`src/rtl/wall_if.sv`:
```
// -----------------------------------------------------------------------------
// wall_if
// Purpose : bundles the wall datapath's control handshake (from the wall
//           control FSM), the player position and the VGA plot bus.
// Signals : start, move          control FSM -> datapath
//           player_x, player_y   player pixel position -> datapath
//           touched              datapath -> control FSM, one-cycle pulse
//           x, y, colour, plot   datapath -> VGA adapter
//           wall_x               current left column of the wall
//           score                only when WALL_SCORE_EN is defined
// Modports: master drives the inputs of the datapath, slave is the datapath.
// -----------------------------------------------------------------------------
`timescale 1ns/1ps

interface wall_if;
    logic       start;
    logic       move;
    logic [7:0] player_x;
    logic [6:0] player_y;
    logic       touched;
    logic [7:0] x;
    logic [6:0] y;
    logic [2:0] colour;
    logic       plot;
    logic [7:0] wall_x;
`ifdef WALL_SCORE_EN
    logic [7:0] score;
`endif

    modport master (
        output start, move, player_x, player_y,
        input  touched, x, y, colour, plot, wall_x
`ifdef WALL_SCORE_EN
        , input score
`endif
    );

    modport slave (
        input  start, move, player_x, player_y,
        output touched, x, y, colour, plot, wall_x
`ifdef WALL_SCORE_EN
        , output score
`endif
    );
endinterface

```
`src/rtl/wall_datapath.sv`:
```
// -----------------------------------------------------------------------------
// wall_datapath
// Purpose : positions the wall, steps it left once per frame tick and
//           erases/redraws it through the VGA plot bus. Pulses touched when
//           the wall leaves the screen on the left or hits the player.
// Ports   : clk     system clock, rising edge
//           resetn  asynchronous active-low reset
//           bus     wall_if.slave (start/move/player in, touched/VGA/wall_x out)
// Options : WALL_SCORE_EN adds a saturating 8-bit score that counts walls
//           cleared without a collision (bus.score).
// -----------------------------------------------------------------------------
`timescale 1ns/1ps

module wall_datapath #(
    parameter int         SCREEN_W    = 160,
    parameter int         SCREEN_H    = 120,
    parameter int         WALL_W      = 4,
    parameter int         GAP_H       = 32,
    parameter int         FRAME_DIV   = 833334,
    parameter logic [2:0] WALL_COLOUR = 3'b010
) (
    input  logic  clk,
    input  logic  resetn,
    wall_if.slave bus
);

    localparam int FW = (FRAME_DIV > 1) ? $clog2(FRAME_DIV) : 1;
    localparam int CW = (WALL_W    > 1) ? $clog2(WALL_W)    : 1;
    localparam int RW = (SCREEN_H  > 1) ? $clog2(SCREEN_H)  : 1;

    localparam logic [FW-1:0] FRAME_LAST = FW'(FRAME_DIV - 1);
    localparam logic [CW-1:0] COL_LAST   = CW'(WALL_W - 1);
    localparam logic [RW-1:0] ROW_LAST   = RW'(SCREEN_H - 1);
    localparam logic [6:0]    GAP_LIM    = 7'(SCREEN_H - GAP_H);
    localparam logic [7:0]    X_START    = 8'(SCREEN_W - WALL_W);

    typedef enum logic [2:0] {
        S_IDLE, S_INIT, S_ERASE, S_STEP, S_DRAW, S_CHECK, S_WAIT
    } state_t;

    state_t        r_state, w_next;
    logic [FW-1:0] r_frame;
    logic          r_tick_pend;
    logic [6:0]    r_lfsr;
    logic [6:0]    r_gap_y;
    logic [7:0]    r_wall_x;
    logic [CW-1:0] r_col;
    logic [RW-1:0] r_row;
    logic [7:0]    r_x_last;
    logic [6:0]    r_y_last;

    logic       w_tick, w_go, w_scan, w_scan_last, w_at_edge;
    logic [7:0] w_scan_x, w_gap_hi, w_wall_r;
    logic [6:0] w_scan_y;
    logic       w_row_in_gap, w_py_in_gap, w_px_hit, w_collide;
    logic       w_plot, w_touched;
    logic [2:0] w_colour;

    assign w_tick      = (r_frame == FRAME_LAST);
    assign w_go        = bus.move && (w_tick || r_tick_pend);
    assign w_scan      = (r_state == S_ERASE) || (r_state == S_DRAW);
    assign w_scan_last = (r_col == COL_LAST) && (r_row == ROW_LAST);
    assign w_at_edge   = (r_wall_x == 8'd0);

    assign w_scan_x = r_wall_x + 8'(r_col);
    assign w_scan_y = 7'(r_row);

    // Gap upper bound is formed one bit wider so a gap near the bottom of a
    // 7-bit row range cannot wrap around.
    assign w_gap_hi     = {1'b0, r_gap_y} + 8'(GAP_H - 1);
    assign w_row_in_gap = (w_scan_y >= r_gap_y) && ({1'b0, w_scan_y} <= w_gap_hi);
    assign w_py_in_gap  = (bus.player_y >= r_gap_y) && ({1'b0, bus.player_y} <= w_gap_hi);
    assign w_wall_r     = r_wall_x + 8'(WALL_W - 1);
    assign w_px_hit     = (bus.player_x >= r_wall_x) && (bus.player_x <= w_wall_r);
    assign w_collide    = w_px_hit && !w_py_in_gap;

    // State register
    always_ff @(posedge clk or negedge resetn) begin
        if (!resetn) r_state <= S_IDLE;
        else         r_state <= w_next;
    end

    // Next-state logic
    always_comb begin
        w_next = r_state;
        case (r_state)
            S_IDLE:  if (bus.start) w_next = S_INIT;
            S_INIT:  w_next = S_DRAW;
            S_WAIT:  if (bus.start) w_next = S_INIT;
                     else if (w_go) w_next = S_ERASE;
            S_ERASE: if (w_scan_last) w_next = w_at_edge ? S_IDLE : S_STEP;
            S_STEP:  w_next = S_DRAW;
            S_DRAW:  if (w_scan_last) w_next = S_CHECK;
            S_CHECK: w_next = w_collide ? S_IDLE : S_WAIT;
            default: w_next = S_IDLE;
        endcase
    end

    // Output logic
    always_comb begin
        w_plot    = 1'b0;
        w_colour  = 3'b000;
        w_touched = 1'b0;
        case (r_state)
            S_ERASE: begin
                w_plot    = 1'b1;
                w_touched = w_scan_last && w_at_edge;
            end
            S_DRAW: begin
                w_plot   = !w_row_in_gap;
                w_colour = w_row_in_gap ? 3'b000 : WALL_COLOUR;
            end
            S_CHECK: w_touched = w_collide;
            default: ;
        endcase
    end

    assign bus.plot    = w_plot;
    assign bus.colour  = w_colour;
    assign bus.touched = w_touched;
    assign bus.x       = w_plot ? w_scan_x : r_x_last;
    assign bus.y       = w_plot ? w_scan_y : r_y_last;
    assign bus.wall_x  = r_wall_x;

    // Datapath registers: frame timer, tick latch, LFSR, wall position, scan
    always_ff @(posedge clk or negedge resetn) begin
        if (!resetn) begin
            r_frame     <= '0;
            r_tick_pend <= 1'b0;
            r_lfsr      <= 7'h5A;
            r_gap_y     <= '0;
            r_wall_x    <= '0;
            r_col       <= '0;
            r_row       <= '0;
            r_x_last    <= '0;
            r_y_last    <= '0;
        end else begin
            r_frame <= w_tick ? '0 : r_frame + FW'(1);
            r_lfsr  <= {r_lfsr[5:0], r_lfsr[6] ^ r_lfsr[5]};

            // A consumed tick clears the latch; only one tick is ever held
            // while a scan is busy.
            if (r_state == S_WAIT && !bus.start && w_go)
                r_tick_pend <= 1'b0;
            else if (w_tick && w_scan)
                r_tick_pend <= 1'b1;

            if (r_state == S_INIT) begin
                r_wall_x <= X_START;
                r_gap_y  <= (r_lfsr > GAP_LIM) ? (r_lfsr - GAP_LIM) : r_lfsr;
            end else if (r_state == S_STEP && !w_at_edge) begin
                r_wall_x <= r_wall_x - 8'd1;
            end

            // Row-major inside each column; counters rest at zero between scans
            if (w_scan) begin
                if (r_row == ROW_LAST) begin
                    r_row <= '0;
                    r_col <= (r_col == COL_LAST) ? '0 : r_col + CW'(1);
                end else begin
                    r_row <= r_row + RW'(1);
                end
            end else begin
                r_row <= '0;
                r_col <= '0;
            end

            if (w_plot) begin
                r_x_last <= w_scan_x;
                r_y_last <= w_scan_y;
            end
        end
    end

`ifdef WALL_SCORE_EN
    logic [7:0] r_score;

    always_ff @(posedge clk or negedge resetn) begin
        if (!resetn)
            r_score <= '0;
        else if (r_state == S_ERASE && w_scan_last && w_at_edge && r_score != 8'hFF)
            r_score <= r_score + 8'd1;
    end

    assign bus.score = r_score;
`endif

endmodule

```
`src/flat_wrapper.sv`:
```
// flat-port wrapper written by rule: the top's interface ports become plain ports
module wall_datapath_flat 
#(
    parameter int         SCREEN_W    = 160,
    parameter int         SCREEN_H    = 120,
    parameter int         WALL_W      = 4,
    parameter int         GAP_H       = 32,
    parameter int         FRAME_DIV   = 833334,
    parameter logic [2:0] WALL_COLOUR = 3'b010
)
  (clk, resetn, bus_start, bus_move, bus_player_x, bus_player_y, bus_touched, bus_x, bus_y, bus_colour, bus_plot, bus_wall_x);
  wall_if bus_i ();
  input  logic clk;
  input  logic resetn;
  input wire logic [$bits(bus_i.start)-1:0] bus_start;
  input wire logic [$bits(bus_i.move)-1:0] bus_move;
  input wire logic [$bits(bus_i.player_x)-1:0] bus_player_x;
  input wire logic [$bits(bus_i.player_y)-1:0] bus_player_y;
  output wire logic [$bits(bus_i.touched)-1:0] bus_touched;
  output wire logic [$bits(bus_i.x)-1:0] bus_x;
  output wire logic [$bits(bus_i.y)-1:0] bus_y;
  output wire logic [$bits(bus_i.colour)-1:0] bus_colour;
  output wire logic [$bits(bus_i.plot)-1:0] bus_plot;
  output wire logic [$bits(bus_i.wall_x)-1:0] bus_wall_x;
  assign bus_i.start = bus_start;
  assign bus_i.move = bus_move;
  assign bus_i.player_x = bus_player_x;
  assign bus_i.player_y = bus_player_y;
  assign bus_touched = bus_i.touched;
  assign bus_x = bus_i.x;
  assign bus_y = bus_i.y;
  assign bus_colour = bus_i.colour;
  assign bus_plot = bus_i.plot;
  assign bus_wall_x = bus_i.wall_x;
  wall_datapath #(.SCREEN_W(SCREEN_W), .SCREEN_H(SCREEN_H), .WALL_W(WALL_W), .GAP_H(GAP_H), .FRAME_DIV(FRAME_DIV), .WALL_COLOUR(WALL_COLOUR)) u_core (.clk(clk), .resetn(resetn), .bus(bus_i));
endmodule
```
`config.mk`:
```
export PLATFORM = asap7
export DESIGN_NAME = wall_datapath_flat
export DESIGN_NICKNAME = d
export VERILOG_FILES = /design/src/rtl/wall_if.sv /design/src/rtl/wall_datapath.sv /design/src/flat_wrapper.sv
export SDC_FILE = /design/constraint.sdc
export NUM_CORES = 1
export LEC_CHECK = 0
export ABC_AREA = 1
export BUFFER_PORTS_ARGS = -buffer_cell BUFx4_ASAP7_75t_R
export CAP_MARGIN = 20
export CORE_ASPECT_RATIO = 0.9
export CORE_MARGIN = 3
export CORE_UTILIZATION = 55
export CORNER = BC
export CTS_CLUSTER_DIAMETER = 50
export DETAILED_ROUTE_END_ITERATION = 10
export PLACE_DENSITY_LB_ADDON = 0.08
export RECOVER_POWER = 100
export SLEW_MARGIN = 20
export SYNTH_ARGS = -nofsm -noshare
export SYNTH_HDL_FRONTEND = slang
export SYNTH_SLANG_ARGS = --single-unit
```
`constraint.sdc`:
```
# times in ps, capacitances in fF
create_clock -name clk -period 365 [get_ports clk]
set_clock_uncertainty 20 [all_clocks]
set_input_delay 91.25 -clock clk [delete_from_list [all_inputs] [get_ports clk]]
set_output_delay 91.25 -clock clk [all_outputs]
set_load 5 [all_outputs]
```
; ---- Yosys cells after proc, flatten, opt, wreduce, memory -nomap -nowiden
; Index checks and enable logic that the tools add are counted.
[word_totals]
reg_bits = 70
inputBits = 19
out_inout_bits = 28
word_cells = 88
[op_classes]
addsub = 8
n_lt_le_gt_ge = 7
n_eq_ne = 14
mux = 25
bitwise_logic = 1
reduce_logical = 23
[op_table]
columns = operator, n
row1 = 2-to-1 mux 7 bit, 4
row2 = 2-to-1 mux 8 bit, 3
row3 = 2-to-1 mux 3 bit, 7
row4 = "adder 20 x 1 -> 20 bit, second input constant", 1
row5 = "equality test 20 bit, second input constant", 1
row6 = 2-to-1 mux 20 bit, 1
row7 = one-hot mux 3 bit (6 select lines), 1
row8 = less-or-equal comparator 7 x 8 -> 1 bit, 2
row9 = >= comparator 7 bit, 2
row10 = logical AND 1 bit, 11
row11 = 2-to-1 mux 2 bit, 5
row12 = "equality test 3 bit, second input constant", 3
row13 = "adder 7 x 5 -> 8 bit, second input constant", 1
row14 = adder 8 x 2 -> 8 bit, 1
row15 = "adder 8 x 2 -> 8 bit, second input constant", 1
row16 = >= comparator 8 bit, 1
row17 = less-or-equal comparator 8 bit, 1
row18 = logical NOT 8 bit, 1
row19 = "subtractor 8 x 1 -> 8 bit, second input constant", 1
row20 = "adder 7 x 1 -> 7 bit, second input constant", 1
row21 = "equality test 7 bit, second input constant", 1
row22 = "greater-than comparator 7 bit, second input constant", 1
row23 = "subtractor 7 bit, second input constant", 1
row24 = "equality test 3 x 2 -> 1 bit, second input constant", 2
row25 = 15 further kinds, 24

; ---- Logic depth before layout (Yosys ltp)
; Gate-level depths: netlist of the first run.
[logic_depth]
ltp_word = 7
mapped_depth = 15
depth_no_buf = 13

; ---- Worst setup path before layout of the first run
; OpenSTA, ideal clock, no wires.
[synth_timing]
kind = reg-to-output
start = reg u_core.r_gap_y[0]
end = out bus_x[0]
arrival_time_ps = 256.7
t_required_ps = 253.8
path_slack_ps = -3.0
stages_incl_launch_ff = 14
path_buffers = 1
path_cell_list = DFFASRHQNx1 -> NAND2x2 -> NOR2x2 -> NAND2x2 -> XOR2x1 -> INVx2 -> NAND2x1 -> OAI21x1 -> AOI21x1 -> OAI21x1 -> AOI21x1 -> BUFx12f -> NAND2x2 -> NAND2x2
[synth_via]
elab_chain_len = 6
[synth_rtl]
columns = element, line
row1 = "start, declared", wall_datapath.sv:45  ; logic [6:0] r_gap_y;
row2 = "start signal, assigned", wall_datapath.sv:150  ; r_gap_y <= (r_lfsr > GAP_LIM) ? (r_lfsr - GAP_LIM) : r_lfsr;
row3 = adder 7 x 5 -> 8 bit, wall_datapath.sv:70  ; assign w_gap_hi = {1'b0, r_gap_y} + 8'(GAP_H - 1);
row4 = less-or-equal comparator 7 x 8 -> 1 bit, wall_datapath.sv:71  ; assign w_row_in_gap = (w_scan_y >= r_gap_y) && ({1'b0, w_scan_y} <= w_gap_hi);
row5 = logical AND 1 bit *, wall_datapath.sv:71
row6 = logical NOT 1 bit *, wall_datapath.sv:110  ; w_plot = !w_row_in_gap;
row7 = one-hot mux 1 bit (2 select lines) *, wall_datapath.sv:104  ; case (r_state)
row8 = 2-to-1 mux 8 bit *, wall_datapath.sv:121  ; assign bus.x = w_plot ? w_scan_x : r_x_last;
row9 = "end, declared", flat_wrapper.sv:20  ; output wire logic [$bits(bus_i.x)-1:0] bus_x;
; Every way passes the cells marked *; elsewhere a longest branch is shown, timed or not.

; ---- Worst setup path after layout of the first run
[layout_timing]
start = reg u_core.r_gap_y[1]
end = out bus_y[4]
[layout_via]
elab_chain_len = 6
[layout_rtl]
columns = element, line
row1 = adder 7 x 5 -> 8 bit, wall_datapath.sv:70
row2 = less-or-equal comparator 7 x 8 -> 1 bit, wall_datapath.sv:71
row3 = logical AND 1 bit *, wall_datapath.sv:71
row4 = logical NOT 1 bit *, wall_datapath.sv:110
row5 = one-hot mux 1 bit (2 select lines) *, wall_datapath.sv:104
row6 = 2-to-1 mux 7 bit *, wall_datapath.sv:122  ; assign bus.y = w_plot ? w_scan_y : r_y_last;
row7 = "end, declared", flat_wrapper.sv:21  ; output wire logic [$bits(bus_i.y)-1:0] bus_y;
; Marks and branches as above.

==> results of run 1 <==
## how the worst min path moves through the flow
stage                                 from                to  slack, ps  cells past startpoint
after global routing      u_core.r_lfsr[1]  u_core.r_lfsr[2]         18                      1
after detailed placement  u_core.r_lfsr[0]  u_core.r_lfsr[1]         17                      1
after global placement    u_core.r_lfsr[0]  u_core.r_lfsr[1]         17                      1
after floorplan           u_core.r_lfsr[0]  u_core.r_lfsr[1]         15                      1
after CTS                 u_core.r_lfsr[1]  u_core.r_lfsr[2]         16                      1
final                     u_core.r_lfsr[1]  u_core.r_lfsr[2]         15                      1
## per-layer routing
metal	up-vias	wire length (um)	global-route usage (%)
M4	45	125	2.07
M6	0	0	0
M7	-	0	0
M1	2131	-	-
M2	2940	533	12.2
M5	0	40	1.47
M3	216	801	12.5
## cell type report
cell class | count | area, um2
Multi-Input combinational cell | 384 | 42.9
Fill cell | 762 | 40.8
Sequential cell | 70 | 26.5
Timing Repair Buffer | 96 | 10.2
Inverter | 116 | 5.19
Tie cell | 72 | 3.15
Tap cell | 80 | 2.33
Clock buffer | 12 | 1.44
Clock inverter | 4 | 0.350
## metrics by stage
step           worst slack [ps]  util [%]  std cells  hold slack (ps)
2_1_floorplan             -1.68         -        662             15.3
3_3_place_gp               3.49      65.4        801             16.6
3_5_place_dp             -0.703      65.4        801             17.0
4_1_cts                   -49.5      68.7        829             15.8
5_1_grt                   -62.4      69.3        834             17.6
6_report                  -50.1      69.3        834             15.0
## layout by cell type (no fill, tap or decap), drive strengths merged
cell / synthesis / layout
OAI22: 4 / 4
OR5: 1 / 1
INV: 116 / 120
MAJ: 2 / 2
TIELO: 1 / 2
AOI211: 1 / 1
TIEHI: 1 / 70
OA211: 2 / 2
OR4: 4 / 4
DFFASRHQN: 70 / 70
AO21: 20 / 20
NOR3: 6 / 6
NAND2: 80 / 80
BUF: 20 / 108
OR2: 5 / 5
AO22: 9 / 9
AOI21: 37 / 37
AO32: 3 / 3
XOR2: 26 / 26
XNOR2: 1 / 1
AND2: 16 / 16
FA: 1 / 1
AND5: 2 / 2
NOR2: 49 / 49
OA21: 10 / 10
AND4: 10 / 10
NAND3: 9 / 9
AND3: 30 / 30
OAI21: 49 / 49
AOI22: 4 / 4
OR3: 3 / 3
## sequential cells by signal, summed over array words and instances (netlist names)
signal and count:
u_core.bus.wall_x 8, u_core.r_lfsr 7, u_core.r_frame 20, u_core.r_gap_y 7, u_core.r_x_last 8, u_core.r_state 3, u_core.r_tick_pend 1, u_core.r_y_last 7
u_core.r_col 2, u_core.r_row 7
## cell families (layout without fill, tap and decap cells)
family                     count (synthesis)  after routing  synth area share, %
AOI/OAI and AO/OA                        139            139                 21.0
xor gates and xnor gates                  27             27                 5.74
adders and majority gates                  3              3                0.616
buffers and inverters                    136            228                 9.22
DFF                                       70             70                 35.0
other                                      2             72                0.115
and+or+nand+nor                          215            215                 28.3
## worst max-delay path, delay by kind of cell (launching register included)
family / cells / cell delay, ps
and+or+nand+nor: 6 / 76
DFF: 1 / 51
buffers and inverters: 3 / 47
xor gates and xnor gates: 1 / 21
AOI/OAI and AO/OA: 4 / 52
## power by group through the flow
stage                     clock network [mW]  logic [mW]  registers (mW)
after floorplan                            0       0.746           0.296
after global placement                     0       0.932           0.301
after detailed placement                   0       0.939           0.303
after CTS                              0.215        1.02           0.297
after global routing                   0.225        1.08           0.299
final                                  0.212        1.04           0.296
## timing repair
action                                 4_1_cts  5_1_grt
endpoints found under the hold margin        0        0
hold buffers                                 0        0
setup buffers                               11        5
pin swaps                                   22       24
cloned                                       2        0
setup endpoints to repair                   18       18
gates resized for setup                     53        7
==> impl_results.md, run 1 <==
* Status: complete, but fails checks
* Failing checks: setup timing
* Worst path arrival time at 304 ps
* Die span in y at 17.1 um
* CP Data Required Time at 254 ps
* Rows at 40
* Worst hold path type: reg -> reg
* Clock transition at path regs at 18 ps
* Cell Pwr Density at 16800 nW/um2
* Nets at 769
* Setup TNS at -807 ps
* Full die area at 315 um2
* Max clock buf depth at 2
* Yosys top cell area share at 35.0%
* Top cells by count, synth: 112 x INVx1, 70 x DFFASRHQNx1, 60 x NAND2x1, 49 x OAI21x1, 48 x NOR2x1
* Main area contributors after synthesis: DFFASRHQNx1 35%, OAI21x1 7.5%, NAND2x1 6.9%
* Number of global-route vias before repair at 5182
* Highest Clock Rate at 2410 MHz
* Period minus WS final at 415 ps
* Slowest-stage cell, CP: DFFASRHQNx1
* Vias at 5332
* Grt ovf at 0
* Clock power share at 13.7%
* Total power at 1.54 mW
* Synth area leader: DFFASRHQNx1
* Synth warnings at 1
* Drt wl/cell at 1.80 um
* Worst reg2reg path endpoint: u_core.bus.wall_x[5]
* Count leader, synth: INVx1
* Crit path top cell by count: NAND2x2
* Synth Cell Area at 75.7 um2
* GP Congestion at 0.553
* Layout cell share with drive strength beyond 1 at 28.2%
* DR iter-0 viols at 82
* Clk sinks at 70
* Final setup margin at -50.1 ps
* Pre-Repair DR Iteration Count at 4
* CP Launch Type: register
* Vias per inst at 6.39
* Placed cell area at 87.0 um2
* Pin count of the biggest net entering global routing at 71
* Flop pwr share at 19.2%
* HPWL after detailed placement at 1.21 mm
* Launching point of the worst reg2reg path: u_core.bus.wall_x[3]
* Final Max Slew Viols at 0
* #FFs+latches synth at 70
* Final WL at 1.50 mm
* Register area share after synthesis at 35.0%
* Final critical-path share of the clock period at 114%
* Pint at 0.797 mW
* CTS root buffer: BUFx4
* First-pass GRT wire length at 2.46 mm
* Worst Setup Path Type: reg -> out
* Worst path max stage delay at 51 ps
* Normalized max-slew margin at 25.2%
* Reg2Reg Depth at 13
* Netlist cell types at 40
* Logic gate share of total power at 67.1%
* Predominant post-synthesis flop cell: DFFASRHQNx1
* Unrepaired setup endpoints after global routing: true
* Peak VDD IR at 4.68 mV
* CTS tree: built
* Switching Power at 0.747 mW
* Io pins at 47
* Synth async-reset ratio at 100%
* Post-Synthesis Cells at 592
* CP cell instances: NAND2x2 -> NOR2x2 -> NAND2x2 -> XOR2x1 -> INVx2 -> NAND2x1 -> OAI21x1 -> AOI21x1 -> OAI21x1 -> AOI21x1 -> BUFx6f -> NAND2x2 -> NAND2x2 -> BUFx6f
* Switching share of power at 48.4%
* DRC violations left at 0
* R2r setup slk at 73 ps
* End point of the critical path: bus_y[4]
* Die Width at 18.4 um
* Core Area at 133 um2
* CP Max Fanout at 7
* Critical Path End Type: output port
* Static leakage at 54.1 nW
* Initial Utilization at 57.0%
* Area grow syn2layout at 21.7%
* Gr usage total at 5.86%
* Antenna viol nets, final at 0
* Worst Tran Pin Value at 239 ps
* Avg Cell Area, Syn at 0.128 um2
* Antenna Cells at 0
* Maxcap violations at 0
* Final Setup Violations at 18
* H-tree depth at 3
* Clock latency on the worst-skew pair at 48 ps
* PortBufs at 44
* Final hold viol count at 0
* Critical path origin: u_core.r_gap_y[1]
* CTS Buf Count at 9
* Post-layout instance area at 92.1 um2
(Power assumes the default switching activity.)
==> inputs of run 2 (changes only) <==
--- a/config.mk
+++ b/config.mk
@@ -10,7 +10,7 @@
 export CAP_MARGIN = 20
 export CORE_ASPECT_RATIO = 0.9
 export CORE_MARGIN = 3
-export CORE_UTILIZATION = 55
+export CORE_UTILIZATION = 60
 export CORNER = BC
 export CTS_CLUSTER_DIAMETER = 50
 export DETAILED_ROUTE_END_ITERATION = 10
==> constraint.sdc (replaced) <==
# times in ps, capacitances in fF
create_clock -name clk -period 427 [get_ports clk]
set_clock_uncertainty 20 [all_clocks]
set_input_delay 106.75 -clock clk [delete_from_list [all_inputs] [get_ports clk]]
set_output_delay 106.75 -clock clk [all_outputs]
set_load 5 [all_outputs]
==> impl_results.md, run 2 (synthesis gave the netlist of run 1 again) <==
* Status: complete, no violations
* H-tree depth at 3
* Gr usage total at 6.05%
* Worst Tran Pin Value at 245 ps
* Core Area at 121 um2
* Peak VDD IR at 4.10 mV
* Logic gate share of total power at 66.5%
* CP Max Fanout at 8
* Worst path max stage delay at 50 ps
* Static leakage at 51.7 nW
* Drt wl/cell at 1.83 um
* Area grow syn2layout at 19.2%
* CP cell instances: NAND2x2 -> NOR2x2 -> NAND2x2 -> XOR2x1 -> INVx2 -> NAND2x1 -> OAI21x1 -> AOI21x1 -> OAI21x1 -> AOI21x1 -> BUFx10 -> NAND2x1 -> NAND2x1 -> BUFx6f
* Crit path top cell by count: NAND2x1
* Final critical-path share of the clock period at 99.7%
* Cell Pwr Density at 14700 nW/um2
* Largest register FFs at 20
* GP Congestion at 0.558
* M3 WL post-DR at 810 um
* Fin util at 74.7%
* Critical Path End Type: output port
* Die Width at 17.8 um
* Rows at 38
* Period minus WS final at 426 ps
* Antenna Cells at 0
* Commonest non-fill, non-tap cells in the layout: 110 x INVx1, 70 x DFFASRHQNx1, 70 x TIEHIx1, 61 x NAND2x1, 49 x OAI21x1
* Worst hold start: u_core.r_lfsr[1]
* CP Launch Type: register
* Crit path max-delay family: simple AND/OR/NAND/NOR gates
* PortBufs at 44
* CP Data Required Time at 300 ps
* Switching share of power at 47.1%
* Placed cells at 774
* Non-filler instance count after layout at 820
* Highest Clock Rate at 2350 MHz
* Layout cell share with drive strength beyond 1 at 25.5%
* Buf/Inv on CP at 3
* Number of global-route vias before repair at 4981
* Final hold viol count at 0
* Initial Utilization at 62.7%
* CTS Buf Count at 9
* Max clock buf depth at 2
* Reg2Reg Depth at 12
* M2 wire length at 514 um
* Worst Hold End: u_core.r_lfsr[2]
* Clock power share at 14.3%
* First-pass GRT wire length at 2.40 mm
* Maxcap violations at 0
* DRC violations left at 0
* Final WL at 1.50 mm
* Pin count of the biggest net entering global routing at 71
* Full die area at 297 um2
* Clock transition at path regs at 16 ps
* Die span in y at 16.7 um
* DR iter-0 viols at 121
* R2r setup slk at 136 ps
* Normalized max-slew margin at 23.4%
* Pre-Repair DR Iteration Count at 4
* Commonest non-fill, non-tap cell in the layout: INVx1
* HPWL after detailed placement at 1.18 mm
* Vias per inst at 6.64
* Clock latency on the worst-skew pair at 47 ps
* Unrepaired setup endpoints after global routing: true
* Flop pwr share at 19.2%
* Io pins at 47
* Nets at 759
* Worst reg2reg path endpoint: u_core.bus.wall_x[5]
* Vias at 5442
* Clk sinks at 70
* Hold Path Stages at 1
* Worst Setup Path Type: reg -> out
* Worst path arrival time at 299 ps
* Slowest-stage cell, CP: DFFASRHQNx1
* CTS tree: built
* Grt ovf at 0
* M4 WL at 135 um
* Reg with most FFs: u_core.r_frame
* Final Setup Violations at 0
* Final Max Slew Viols at 0
* Worst hold path type: reg -> reg
* CTS root buffer: BUFx4
* Pint at 0.700 mW
* Launching point of the worst reg2reg path: u_core.bus.wall_x[3]
* Switching Power at 0.623 mW
* Antenna viol nets, final at 0
==> run 2: cell count changes in the layout (fill, tap and decap cells not counted), moves of 2 or more <==
cell,change
NAND2x1,+13
NAND2x2,-13
BUFx3,-8
BUFx6f,-7
BUFx4,+3
INVx4,-2
==> run 2: cell type report <==
cell class	count	area (um2)
tie	72	3.15
fill	641	30.5
sequential	70	26.5
timing repair buffer	86	9.16
inverter	116	5.18
clock buffer	14	1.75
clock inverter	2	0.146
multi-input combinational	384	42.1
tap	76	2.22
==> run 2: power groups by stage <==
stage | Sequential (mW) | Combinational (mW) | Clock [mW]
after floorplan | 0.253 | 0.638 | 0
after global placement | 0.264 | 0.755 | 0
after detailed placement | 0.265 | 0.764 | 0
after CTS | 0.253 | 0.819 | 0.190
after global routing | 0.256 | 0.915 | 0.199
final | 0.254 | 0.881 | 0.189
==> run 2: worst max-delay path by stage <==
stage	startpoint	end	slack, ps	cells past startpoint
3_5_place_dp	u_core.r_gap_y[0]	bus_y[6]	24	14
5_1_grt	u_core.r_gap_y[0]	bus_y[6]	-11	15
3_3_place_gp	u_core.r_gap_y[0]	bus_y[6]	30	14
4_1_cts	u_core.r_gap_y[1]	bus_y[0]	-1	14
6_report	u_core.r_gap_y[0]	bus_y[6]	1	14
2_1_floorplan	u_core.r_gap_y[0]	bus_x[0]	44	13
==> run 2: per-layer routing <==
| metal | global-route usage (%) | share of wire (%) | vias to the layer above |
|---|---|---|---|
| M7 | 0 | 0 | - |
| M6 | 0 | 0 | 0 |
| M5 | 1.47 | 2.5 | 0 |
| M4 | 2.20 | 9.0 | 52 |
| M3 | 12.9 | 54 | 265 |
| M2 | 12.6 | 34 | 3014 |
| M1 | - | - | 2111 |
==> run 2: stage by stage <==
stage	power, mW	hold slack [ps]	setup TNS (ps)	area, um2	setup slack (ps)
4_1_cts	1.26	15.7	-1.40	88.8	-1.11
2_1_floorplan	0.891	15.3	0	78.8	43.5
6_report	1.32	16.2	0	90.3	1.36
3_3_place_gp	1.02	17.0	0	84.8	29.6
3_5_place_dp	1.03	17.0	0	84.8	24.5
5_1_grt	1.37	17.0	-127	90.3	-10.8
==> run 2: worst register-to-register path, stage delays in order (launching register included) <==
cell and delay (ps):
DFFASRHQNx1 50, BUFx2 25, INVx2 15, BUFx3 18, NOR2x1 11, AND3x1 16
AND2x2 19, NAND2x1 18, NAND2x1 18, INVx1 17, AND3x1 22, XOR2x2 20
NOR2x1 7
==> run 2: what timing repair did <==
item                                    in CTS  in global routing
setup buffers                               15                 14
endpoints found under the setup margin      18                 17
resized for setup                           25                 15
pin swaps                                    5                 22
hold buffers                                 0                  0
gates cloned                                 1                  0
